==> src/rtl/fp32_pkg.sv <==
// Shared constants, FSM state type and field helpers for the fp32 blocks.
// Imported by the classifier and the fp32-to-int32 converter.
package fp32_pkg;

   localparam logic [7:0]  FP_BIAS      = 8'd127;
   localparam logic [7:0]  FP_INT_BASE  = 8'd150;
   localparam logic [7:0]  FP_INT_LIMIT = 8'd158;
   localparam logic [7:0]  FP_EXP_MAX   = 8'd255;
   localparam logic [31:0] INT32_MAX    = 32'h7FFF_FFFF;
   localparam logic [31:0] INT32_MIN    = 32'h8000_0000;

   typedef enum logic [1:0] {
      IDLE  = 2'd0,
      SHIFT = 2'd1,
      NEG   = 2'd2,
      DONE  = 2'd3
   } state_e;

   function automatic logic fp_sign(input logic [31:0] v);
      return v[31];
   endfunction

   function automatic logic [7:0] fp_exp(input logic [31:0] v);
      return v[30:23];
   endfunction

   function automatic logic [22:0] fp_frac(input logic [31:0] v);
      return v[22:0];
   endfunction

   // |E-150| for 127<=E<=157. The result is at most 23, so 5-bit modular
   // arithmetic on the low exponent bits gives the exact distance.
   function automatic logic [4:0] shift_count(input logic [7:0] e, input logic left);
      logic [4:0] cnt;
      if (left) begin
         cnt = e[4:0] - FP_INT_BASE[4:0];
      end else begin
         cnt = FP_INT_BASE[4:0] - e[4:0];
      end
      return cnt;
   endfunction

endpackage

==> src/rtl/fp32_classify.sv <==
// Combinational unpacker for an fp32 word: sign, exponent, mantissa with
// hidden bit, and the zero/denormal/infinity/NaN class flags.
module fp32_classify
   import fp32_pkg::*;
(
   input  logic [31:0] in_i,
   output logic        sign_o,
   output logic [7:0]  exp_o,
   output logic [23:0] mant_o,
   output logic        is_zero_o,
   output logic        is_inf_o,
   output logic        is_nan_o,
   output logic        is_denorm_o
);

   logic [7:0]  exp_s;
   logic [22:0] frac_s;
   logic        exp_zero_s;
   logic        exp_max_s;
   logic        frac_zero_s;

   assign exp_s       = fp_exp(in_i);
   assign frac_s      = fp_frac(in_i);
   assign exp_zero_s  = (exp_s == 8'd0);
   assign exp_max_s   = (exp_s == FP_EXP_MAX);
   assign frac_zero_s = (frac_s == 23'd0);

   assign sign_o      = fp_sign(in_i);
   assign exp_o       = exp_s;
   assign mant_o      = {~exp_zero_s, frac_s};
   assign is_zero_o   = exp_zero_s & frac_zero_s;
   assign is_denorm_o = exp_zero_s & ~frac_zero_s;
   assign is_inf_o    = exp_max_s & frac_zero_s;
   assign is_nan_o    = exp_max_s & ~frac_zero_s;

endmodule

==> src/rtl/fp32_to_int32.sv <==
// Iterative fp32 -> int32 converter, truncating toward zero, with saturation
// and invalid/inexact flags. One bit of denormalizing shift per clock.
module fp32_to_int32
   import fp32_pkg::*;
#(
   parameter logic [31:0] NAN_RESULT = 32'h0000_0000
)
(
   input  logic        clk,
   input  logic        rst,
   input  logic        in_valid,
   output logic        in_ready,
   input  logic [31:0] in_data,
   output logic        out_valid,
   input  logic        out_ready,
   output logic [31:0] out_data,
   output logic        out_invalid,
   output logic        out_inexact
);

   state_e      state_q, state_d;
   logic [31:0] mag_q, mag_d;
   logic [4:0]  cnt_q, cnt_d;
   logic        left_q, left_d;
   logic        sticky_q, sticky_d;
   logic        sign_q, sign_d;
   logic [31:0] out_data_q, out_data_d;
   logic        out_valid_q, out_valid_d;
   logic        out_invalid_q, out_invalid_d;
   logic        out_inexact_q, out_inexact_d;

   logic        cls_sign_s;
   logic [7:0]  cls_exp_s;
   logic [23:0] cls_mant_s;
   logic        cls_is_zero_s;
   logic        cls_is_inf_s;
   logic        cls_is_nan_s;
   logic        cls_is_denorm_s;
   logic        in_ready_s;
   logic        in_fire_s;
   logic        exact_min_s;
   logic        go_left_s;

   fp32_classify u_classify (
      .in_i        (in_data),
      .sign_o      (cls_sign_s),
      .exp_o       (cls_exp_s),
      .mant_o      (cls_mant_s),
      .is_zero_o   (cls_is_zero_s),
      .is_inf_o    (cls_is_inf_s),
      .is_nan_o    (cls_is_nan_s),
      .is_denorm_o (cls_is_denorm_s)
   );

   assign in_ready_s  = (state_q == IDLE) & ~rst;
   assign in_fire_s   = in_valid & in_ready_s;
   // -2^31 is the only E=158 value that still fits in an int32.
   assign exact_min_s = cls_sign_s & (cls_exp_s == FP_INT_LIMIT) & (cls_mant_s[22:0] == 23'd0);
   assign go_left_s   = (cls_exp_s >= FP_INT_BASE);

   // Next-state, datapath and result logic for the convert FSM.
   always_comb begin
      state_d       = state_q;
      mag_d         = mag_q;
      cnt_d         = cnt_q;
      left_d        = left_q;
      sticky_d      = sticky_q;
      sign_d        = sign_q;
      out_data_d    = out_data_q;
      out_valid_d   = out_valid_q;
      out_invalid_d = out_invalid_q;
      out_inexact_d = out_inexact_q;

      case (state_q)
         IDLE: begin
            if (in_fire_s) begin
               sign_d        = cls_sign_s;
               out_data_d    = 32'h0000_0000;
               out_invalid_d = 1'b0;
               out_inexact_d = 1'b0;
               if (cls_is_zero_s || cls_is_denorm_s) begin
                  state_d       = DONE;
                  out_valid_d   = 1'b1;
                  out_inexact_d = cls_is_denorm_s;
               end else if (cls_is_nan_s) begin
                  state_d       = DONE;
                  out_valid_d   = 1'b1;
                  out_data_d    = NAN_RESULT;
                  out_invalid_d = 1'b1;
               end else if (exact_min_s) begin
                  state_d     = DONE;
                  out_valid_d = 1'b1;
                  out_data_d  = INT32_MIN;
               end else if (cls_is_inf_s || (cls_exp_s >= FP_INT_LIMIT)) begin
                  state_d       = DONE;
                  out_valid_d   = 1'b1;
                  out_data_d    = cls_sign_s ? INT32_MIN : INT32_MAX;
                  out_invalid_d = 1'b1;
               end else if (cls_exp_s < FP_BIAS) begin
                  state_d       = DONE;
                  out_valid_d   = 1'b1;
                  out_inexact_d = 1'b1;
               end else begin
                  state_d  = SHIFT;
                  mag_d    = {8'd0, cls_mant_s};
                  left_d   = go_left_s;
                  cnt_d    = shift_count(cls_exp_s, go_left_s);
                  sticky_d = 1'b0;
               end
            end else begin
               state_d = IDLE;
            end
         end
         SHIFT: begin
            if (cnt_q != 5'd0) begin
               cnt_d = cnt_q - 5'd1;
               if (left_q) begin
                  mag_d = {mag_q[30:0], 1'b0};
               end else begin
                  mag_d    = {1'b0, mag_q[31:1]};
                  sticky_d = sticky_q | mag_q[0];
               end
            end else begin
               state_d = NEG;
            end
         end
         NEG: begin
            state_d       = DONE;
            out_valid_d   = 1'b1;
            out_data_d    = sign_q ? (32'd0 - mag_q) : mag_q;
            out_invalid_d = 1'b0;
            out_inexact_d = sticky_q;
         end
         DONE: begin
            if (out_ready) begin
               state_d     = IDLE;
               out_valid_d = 1'b0;
            end else begin
               state_d = DONE;
            end
         end
         default: begin
            state_d     = IDLE;
            out_valid_d = 1'b0;
         end
      endcase
   end

   // State, datapath and output registers with synchronous reset.
   always_ff @(posedge clk) begin
      if (rst) begin
         state_q       <= IDLE;
         mag_q         <= 32'd0;
         cnt_q         <= 5'd0;
         left_q        <= 1'b0;
         sticky_q      <= 1'b0;
         sign_q        <= 1'b0;
         out_data_q    <= 32'd0;
         out_valid_q   <= 1'b0;
         out_invalid_q <= 1'b0;
         out_inexact_q <= 1'b0;
      end else begin
         state_q       <= state_d;
         mag_q         <= mag_d;
         cnt_q         <= cnt_d;
         left_q        <= left_d;
         sticky_q      <= sticky_d;
         sign_q        <= sign_d;
         out_data_q    <= out_data_d;
         out_valid_q   <= out_valid_d;
         out_invalid_q <= out_invalid_d;
         out_inexact_q <= out_inexact_d;
      end
   end

   assign in_ready    = in_ready_s;
   assign out_valid   = out_valid_q;
   assign out_data    = out_data_q;
   assign out_invalid = out_invalid_q;
   assign out_inexact = out_inexact_q;

endmodule
==> config.mk <==
export PLATFORM = ihp-sg13g2
export DESIGN_NAME = fp32_to_int32
export DESIGN_NICKNAME = d
export VERILOG_FILES = /design/src/rtl/fp32_pkg.sv /design/src/rtl/fp32_classify.sv /design/src/rtl/fp32_to_int32.sv
export SDC_FILE = /design/constraint.sdc
export NUM_CORES = 1
export LEC_CHECK = 0
export BUFFER_PORTS_ARGS = -buffer_cell sg13g2_buf_2
export CAP_MARGIN = 5
export CORE_MARGIN = 24
export CORE_UTILIZATION = 45
export CTS_CLUSTER_SIZE = 6
export DETAILED_ROUTE_END_ITERATION = 8
export PLACE_DENSITY = 0.65
export SLEW_MARGIN = 20
export SYNTH_ARGS = -nofsm -noshare
export SYNTH_HDL_FRONTEND = slang
export SYNTH_SLANG_ARGS = --single-unit
==> constraint.sdc <==
create_clock -name clk -period 1.5 [get_ports clk]
set_clock_uncertainty 0.05 [all_clocks]
set_input_delay 0.15 -clock clk [delete_from_list [all_inputs] [get_ports clk]]
set_output_delay 0.15 -clock clk [all_outputs]
set_load 0.02 [all_outputs]
==> results.cfg, run 1 <==
[clock_tree]
cts_buffers = 17
ctsHtreeMaxLevel = 4
register_clock_pin_slew_on_the_reported_worst_setup_and_hold_paths_ps = 30
cts_max_path_buffers = 2
clock_sink_count = 77
clk_latency_ps = 300
cts_tree = done
clock_tree.root_cell = buf_8
postCtsSetupRepairBufs = 0

[detailed_routing]
routed_wirelength_mm = 21.0
routed-via-count = 5025
vias_per_cell = 6.03
dr.first_iter.drc_count = 328
dr.pass1.iters = 5
detail-route-antenna-nets = 0
drcViolationCount = 0
wire_per_inst_um = 25.2

[sta]
slew_headroom_pct = 86.5
drv_fanout = 1
final_critical_path_setup_slack_ps = 102
achievable-frequency_mhz = 716
setup_viol = 0
worst_slew_pin_slew_ps = 339
timing_max_transition_violations_final = 0
finalCritPeriodShare_pct = 93.2
hold_violations = 0
rsz0062_at_grt = false
final.min_clock_period_ps = 1400

[layout]
antenna-diode-count = 0
syn_to_final_growth_pct = 23.9
final_layout_size_suffix_gt1_share_pct = 14.3
final_area_mm2 = 0.0115
num-nets-final = 868

[synthesis]
yosys_warnings = 1
synth_top_area_share_pct = 40.6
ranking_of_synthesized_cells_by_instance_count = 77 x dfrbpq_1, 74 x a21oi_1, 69 x o21ai_1, 68 x nand2_1, 43 x nor2_1
syn-cell-area_mm2 = 0.00929
yosysMostFrequentCell = dfrbpq_1
synth-main-ff-cell = dfrbpq_1
synth_cell_types = 34
synth_largest_area_cell = dfrbpq_1
synth-seq-area-share_pct = 40.6
syn-mean-instance-area_um2 = 14.8
synth_cells = 628
synth.area.top_cells = dfrbpq_1 41%, a21oi_1 7.2%, mux2_1 6.8%, o21ai_1 6.7%, nand2_1 5.3%
ys_seq_elements = 77

[grt]
globalRouteTotalUtil_pct = 7.78
vias_in_the_first_global_route = 5058
grt_max_degree = 17
wire_length_of_the_first_global_routing_pass_mm = 32.7
grt_antenna_before_repair = 0
grt.overflow.total = 0

[critical_path]
crit_path_cell_trace = dlygate4sd3_1, buf_2, nor2b_1, o21ai_1, nor4_2, a21oi_2, buf_2, a21oi_1, a21oi_1
slowest_delay_ps = 360
path_delay_family = buffers and inverters
worstSetupStartpointType = input pin
critical_path_peak_fanout = 7
timing.critical_path.required_ps = 1630
number_of_buffer_and_inverter_stages_on_the_critical_path = 3
critical_path.slowest_cell = dlygate4sd3_1
worstSetupPathType = input pin to flip-flop
crit_arrival_ps = 1530
worstSetupEndpointType = flip-flop

[status]
result_of_the_run = complete, but fails checks
failing_checks = max-fanout violations

[floorplanning]
row_count = 37
tap-cell-count = 0
dieArea_mm2 = 0.0367
fp.coreArea_mm2 = 0.0201
start_util_pct = 46.3
boundaryPins = 72
fp.dieH_um = 192
die_w_um = 192

[power]
total_power_mw = 6.09
switchingPower_mw = 1.22
power.switching_fraction_pct = 20.1
internal_power_mw = 4.86
power_per_cell_area_mw_per_mm2 = 529
leakagePower_nw = 594
combinationalPowerShare_pct = 12.9
share_clk_of_total_power_pct = 37.5
power.ir.vdd_worst_v = 0.00500
share_seq_of_total_power_pct = 49.6

[placed_design]
globalplace.congestion = 0.501
postPlaceCellArea_mm2 = 0.0107
placement.io_buffers = 71
dpl_worst_slack_ps = -57.4
hpwlAfterDp_mm = 17.0

[hold_path]
hold_class = input pin to flip-flop

[flow_run]
max-cap-violations = 0
## logic make-up after synthesis
logic type / after synthesis / share of synthesized area (%)
AOI/OAI and AO/OA: 183 / 19.1
xor gates and xnor gates: 26 / 4.06
buffers and inverters: 89 / 8.79
DFF: 77 / 40.6
muxes: 35 / 6.84
other: 1 / 0.0781
and+or+nand+nor: 217 / 20.6
## through the flow
step	util, %	TNS (ps)	hold WS [ps]	instances
CTS	57.2	0	8.59	833
detailed placement	53.2	-577	241	811
global placement	53.2	-195	229	811
global route	57.3	0	16.3	833
floorplan	-	0	209	704
finish	57.3	0	32.6	833
## flip-flops by register name (all words and copies together) (netlist names)
name / flops
out_data: 32
mag_q: 32
state_q: 2
out_inexact: 1
left_q: 1
out_invalid: 1
sticky_q: 1
out_valid: 1
sign_q: 1
cnt_q: 5
## power groups by stage
stage	clock, mW	combinational (mW)	sequential (mW)
after detailed placement	0	0.773	3.04
after global routing	2.41	0.868	3.03
after floorplan	0	0.432	3.09
after CTS	2.32	0.782	3.02
final	2.28	0.786	3.02
after global placement	0	0.760	3.04
## timing repair
| action | CTS | global route |
|---|---|---|
| hold buffers | 2 | 0 |
| resized for setup | 0 | 5 |
| endpoints found under the hold margin | 2 | 0 |
| endpoints found under the setup margin | 0 | 45 |
## cell usage in the layout (no fill, tap or decap), drive strengths merged, types with 24 or more instances in the layout
cell type,synthesis,routed
inv,22,25
nand3,26,26
dfrbpq,77,77
a21oi,75,75
tiehi,1,77
mux2,35,35
o21ai,69,69
nand2,68,68
nor2,45,45
xnor2,25,25
buf,67,191
a22oi,24,24
## metal layers
metal	global-route usage [%]	routed length [µm]	vias to the layer above
Metal1	-	-	2579
Metal2	18.7	10400	2278
Metal3	13.0	9740	156
Metal4	0	839	12
Metal5	0	60	-
## worst paths after layout
path / startpoint / endpoint / slack, ps / cells after the start
setup / recovery: rst / out_data[29] / 100 / 9
hold / removal: in_valid / sign_q / 30 / 3
setup reg to reg: mag_q[2] / out_data[15] / 100 / 8
hold reg to reg: cnt_q[4] / cnt_q[4] / 250 / 2
## tightest hold or removal path, delay by kind of cell
| family | cells | cell delay [ps] |
|---|---|---|
| compound gates | 1 | 60 |
| buf+inv | 1 | 90 |
| simple gates | 1 | 50 |
## area by class of cell
class / instances / area, µm²
Tie cell: 77 / 559
Timing Repair Buffer: 176 / 1570
Clock buffer: 17 / 749
Inverter: 22 / 120
Multi-Input combinational cell: 461 / 4720
Fill cell: 1142 / 8560
Sequential cell: 77 / 3770
Clock inverter: 3 / 16.3
Power figures use the tool's default switching activity.
==> run 2: changes to the inputs <==
--- a/config.mk
+++ b/config.mk
@@ -12,6 +12,7 @@
 export CTS_CLUSTER_SIZE = 6
 export DETAILED_ROUTE_END_ITERATION = 8
 export PLACE_DENSITY = 0.65
+export RECOVER_POWER = 25
 export SLEW_MARGIN = 20
 export SYNTH_ARGS = -nofsm -noshare
 export SYNTH_HDL_FRONTEND = slang
==> run 2 against run 1 <==
  * The flow still finishes with violations (max-fanout violations)
  * Die area stayed put
  * Non-clock buffer count unchanged
  * Count of clock-buffer cells in the layout unchanged
  * Final cell count is the same
  * Design area is 0.43% lower
  * Clock power barely moved
  * Setup slack better by 14 ps
  * Via count about the same
  * Global-route usage stayed put
  * Largest power group unchanged
  * Critical path depth down 1
  * Combinational power is 2.5% lower
==> results.cfg, run 2 (synthesis gave the netlist of run 1 again) <==
[layout]
most_common_cell_after_layout_fill_and_taps_aside = buf_1
final_layout_size_suffix_gt1_share_pct = 11.0
syn_to_final_growth_pct = 23.4
num-nets-final = 868
antenna-diode-count = 0
final_area_mm2 = 0.0115
finish.utilization_pct = 57.1
top_library_cells_by_usage_in_the_layout_fill_and_taps_aside = 109 x buf_1, 77 x dfrbpq_1, 77 x tiehi, 74 x a21oi_1, 69 x o21ai_1
n_fill_cell = 1156

[floorplanning]
fp.dieH_um = 192
tap-cell-count = 0
start_util_pct = 46.3
boundaryPins = 72
die_w_um = 192
row_count = 37
dieArea_mm2 = 0.0367
fp.coreArea_mm2 = 0.0201

[critical_path]
worstSetupEndpointType = flip-flop
crit_path_cell_trace = nor4_2, nand4_1, buf_4, buf_2, o21ai_1, xnor2_1, a21oi_1, nor2_1
slowest_delay_ps = 180
worstSetupStartpointType = flip-flop
critical_path_peak_fanout = 7
worstSetupPathType = flip-flop to flip-flop
path_delay_family = simple AND/OR/NAND/NOR gates
number_of_buffer_and_inverter_stages_on_the_critical_path = 2
crit_arrival_ps = 1510
critical_path.slowest_cell = dfrbpq_1
timing.critical_path.required_ps = 1620

[sta]
setup_viol = 0
achievable-frequency_mhz = 723
hold_violations = 0
worst_slew_pin_slew_ps = 336
slew_headroom_pct = 86.6
finalCritPeriodShare_pct = 92.3
rsz0062_at_grt = false
final.min_clock_period_ps = 1380
drv_fanout = 1
timing_max_transition_violations_final = 0
final_critical_path_setup_slack_ps = 116

[detailed_routing]
routed-wl-metal4_um = 807
vias_per_cell = 6.03
detail-route-antenna-nets = 0
drcViolationCount = 0
routed_wirelength_mm = 21.0
dr.first_iter.drc_count = 300
metal2_length_mm = 10.4
dr.pass1.iters = 5
routed-via-count = 5027
wire_per_inst_um = 25.2
route.metal3.wl_mm = 9.64
maxUsedRoutingLayer = Metal5

[status]
failing_checks = max-fanout violations
result_of_the_run = complete, but fails checks

[power]
total_power_mw = 6.06
power_per_cell_area_mw_per_mm2 = 529
power.ir.vdd_worst_v = 0.00498
leakagePower_nw = 593

[clock_tree]
clock_tree.root_cell = buf_8
ctsHtreeMaxLevel = 4
clk_latency_ps = 300
postCtsSetupRepairBufs = 0
register_clock_pin_slew_on_the_reported_worst_setup_and_hold_paths_ps = 30
cts_tree = done
clock_sink_count = 77
cts_max_path_buffers = 2
cts_buffers = 17

[grt]
globalRouteTotalUtil_pct = 7.78
grt_antenna_before_repair = 0
grt.overflow.total = 0
vias_in_the_first_global_route = 5058
wire_length_of_the_first_global_routing_pass_mm = 32.7
grt_max_degree = 17

[flow_run]
max-cap-violations = 0

[placed_design]
globalplace.congestion = 0.501
postPlaceCellArea_mm2 = 0.0107
dpl_worst_slack_ps = -57.4
hpwlAfterDp_mm = 17.0
placement.io_buffers = 71

[hold_path]
hold_class = input pin to flip-flop
run 2: cell types whose count changed in the layout (fill, tap and decap cells not counted):
cell / previous run / this run
buf_2: 84 / 57
buf_1: 82 / 109
run 2: timing repair:
| item | 4_1_cts | 5_1_grt |
|---|---|---|
| hold buffers | 2 | 0 |
| endpoints found under the hold margin | 2 | 0 |
| endpoints found under the setup margin | 0 | 45 |
| resized for setup | 0 | 5 |
run 2: path summary, 6_finish.rpt:
check,start,endpoint,slack (ps),depth (start not counted)
setup / recovery,mag_q[2],out_data[15],120,8
hold / removal,in_valid,sign_q,30,3
setup reg to reg,mag_q[2],out_data[15],120,8
hold reg to reg,cnt_q[4],cnt_q[4],250,2
run 2: power breakdown:
| group | switching [mW] | internal [mW] | total [mW] |
|---|---|---|---|
| Clock | 0.682 | 1.60 | 2.28 |
| Sequential | 0.0527 | 2.96 | 3.01 |
| Combinational | 0.482 | 0.285 | 0.766 |
| Total | 1.22 | 4.85 | 6.06 |
run 2: final cells by class:
cell class	count	area (µm²)	share of cell area (%)
Multi-Input combinational cell	461	4720	41.2
Sequential cell	77	3770	32.9
Timing Repair Buffer	176	1520	13.3
Clock buffer	17	749	6.54
Tie cell	77	559	4.88
Inverter	22	120	1.04
Clock inverter	3	16.3	0.142
run 2: stage by stage:
stage                     hold WS [ps]  setup TNS, ps  std cells
after floorplan                    209              0        704
after global placement             229           -195        811
after detailed placement           241           -577        811
after CTS                         8.59              0        833
after global routing              16.3              0        833
final                             34.1              0        833
run 2: routing by layer:
layer | up-vias | global-route usage [%]
Metal1 | 2574 | -
Metal2 | 2277 | 18.7
Metal3 | 161 | 13.0
Metal4 | 15 | 0
Metal5 | - | 0
run 2: worst min-delay path: cells and delay by family:
kind,cells,cell delay (ps)
AOI/OAI and AO/OA,1,60
buffers and inverters,1,90
and+or+nand+nor,1,50
==> run 3: changes to the inputs <==
--- a/config.mk
+++ b/config.mk
@@ -13,6 +13,7 @@
 export DETAILED_ROUTE_END_ITERATION = 8
 export PLACE_DENSITY = 0.65
 export RECOVER_POWER = 25
+export SETUP_SLACK_MARGIN = 0.3
 export SLEW_MARGIN = 20
 export SYNTH_ARGS = -nofsm -noshare
 export SYNTH_HDL_FRONTEND = slang
==> run 3 against run 2 <==
  * The run still ends with max-fanout violations unresolved
  * Die area did not move
  * Via count up 2.4%
  * Register-to-register slack gained 20 ps
  * Utilization grew 5.4 points
  * Final cell count increased by 7.1%
  * Total power rose by 5.1%
  * Worst hold slack got worse by 16 ps
  * Critical endpoint is now out_data[21]
  * Largest cell class unchanged
==> results.cfg, run 3 (synthesis gave the netlist of run 1 again) <==
[floorplanning]
boundaryPins = 72
row_count = 37
die_w_um = 192
dieArea_mm2 = 0.0367
start_util_pct = 46.3
fp.dieH_um = 192
fp.coreArea_mm2 = 0.0201
tap-cell-count = 0

[critical_path]
worstSetupStartpointType = flip-flop
number_of_buffer_and_inverter_stages_on_the_critical_path = 2
crit_arrival_ps = 1500
worstSetupPathType = flip-flop to flip-flop
critical_path_peak_fanout = 8
slowest_delay_ps = 180
crit_path_start = mag_q[2]
critical_path.slowest_cell = dfrbpq_1
cp_num_cells = 8
path_delay_family = simple AND/OR/NAND/NOR gates
ff2ff_path_depth = 8
timing.critical_path.required_ps = 1640
worstSetupEndpointType = flip-flop
crit_path_cell_trace = nor4_2, nand4_1, buf_4, or2_2, buf_1, o21ai_1, xnor2_1, a21o_1
timing.rr.end = out_data[21]
setup.reg_to_reg.worst_slack_ps = 140
timing.rr.start = mag_q[2]

[layout]
finish.utilization_pct = 62.5
syn_to_final_growth_pct = 35.0
final_layout_size_suffix_gt1_share_pct = 18.0
antenna-diode-count = 0
top_library_cells_by_usage_in_the_layout_fill_and_taps_aside = 134 x buf_1, 77 x tiehi, 70 x dfrbpq_1, 69 x o21ai_1, 64 x nand2_1
most_common_cell_after_layout_fill_and_taps_aside = buf_1
n_fill_cell = 1054
num-nets-final = 917

[detailed_routing]
dr.pass1.iters = 4
detail-route-antenna-nets = 0
routed_wirelength_mm = 21.6
wire_per_inst_um = 24.2
vias_per_cell = 5.77
routed-via-count = 5149
drcViolationCount = 0
dr.first_iter.drc_count = 262

[grt]
grt_max_degree = 17
grt_antenna_before_repair = 0
grt.overflow.total = 0
globalRouteTotalUtil_pct = 7.76
wire_length_of_the_first_global_routing_pass_mm = 32.7
vias_in_the_first_global_route = 5073

[clock_tree]
clk_latency_ps = 300
cts_tree = done
clock_tree.root_cell = buf_8
ctsHtreeMaxLevel = 4
cts_buffers = 17
register_clock_pin_slew_on_the_reported_worst_setup_and_hold_paths_ps = 30
clock_sink_count = 77
cts_max_path_buffers = 2

[sta]
finalCritPeriodShare_pct = 90.6
drv_fanout = 1
slew_headroom_pct = 89.3
hold_slack_ps = 17.9
final.min_clock_period_ps = 1360
achievable-frequency_mhz = 736
hold_violations = 0
setup_viol = 0
timing_max_transition_violations_final = 0
worst_slew_pin_slew_ps = 270
rsz0062_at_grt = true

[power]
total_power_mw = 6.37
power_per_cell_area_mw_per_mm2 = 508
leakagePower_nw = 559
power.ir.vdd_worst_v = 0.0163

[placed_design]
hpwlAfterDp_mm = 16.6
globalplace.congestion = 0.502
placement.io_buffers = 71

[hold_path]
hold-path-cell-count = 3
timing.hold.worst.start = in_data[31]
hold_class = input pin to flip-flop
worst_hold_path.endpoint = sign_q

[status]
result_of_the_run = complete, but fails checks
failing_checks = max-fanout violations

[flow_run]
max-cap-violations = 0
-- run 3: cell types whose count changed in the layout (fill, tap and decap cells not counted), moves of 4 or more --
| cell | delta |
|---|---|
| buf_8 | +15 |
| dfrbpq_1 | -7 |
| nor2_2 | +8 |
| nor2_1 | -8 |
| buf_1 | +25 |
| dfrbpq_2 | +7 |
| nand2_1 | -4 |
| buf_2 | +6 |
| a21oi_2 | +18 |
| nand2_2 | +4 |
| dlygate4sd3_1 | +10 |
| a21oi_1 | -18 |
-- run 3: worst max path at each step --
stage | endpoint | slack [ps]
6_report | out_data[21] | 140
5_1_grt | out_data[21] | 40
4_1_cts | out_data[30] | 150
3_5_place_dp | out_data[14] | -50
3_3_place_gp | out_data[17] | -30
2_1_floorplan | out_data[27] | 170
-- run 3: per-layer routing --
layer	global-route usage [%]	wire, µm	vias up
Metal3	13.0	9680	165
Metal1	-	-	2690
Metal4	0.256	1080	0
Metal2	18.3	10800	2294
Metal5	0	0	-
-- run 3: what timing repair did --
item,in CTS,in global routing
pin swaps,33,53
endpoints found under the hold margin,3,11
setup buffers,12,30
hold buffers,1,11
gates resized for setup,25,52
endpoints found under the setup margin,65,61
-- run 3: tightest hold or removal path, cell delays in order --
cell and delay [ps]:
buf_2 80, nand3_1 40, a21oi_1 60
-- run 3: stage by stage --
stage	cells	worst slack, ps	TNS [ps]	instance area (µm²)
after floorplan	704	172	0	9990
after global placement	808	-31.6	-187	10700
after detailed placement	808	-46.8	-423	10700
after CTS	851	151	0	11800
after global routing	892	35.4	0	12500
final	892	141	0	12500
-- run 3: cell type report --
type | instances | area [µm²] | share of cell area, %
multi-input combinational | 461 | 4900 | 39.1
sequential | 77 | 3780 | 30.2
timing repair buffer | 225 | 2340 | 18.6
clock buffer | 27 | 822 | 6.55
tie | 77 | 559 | 4.45
inverter | 22 | 125 | 0.998
clock inverter | 3 | 16.3 | 0.130
-- run 3: power breakdown --
group          switching [mW]  internal (mW)
sequential             0.0537           2.96
clock                   0.719           1.68
combinational           0.533          0.427
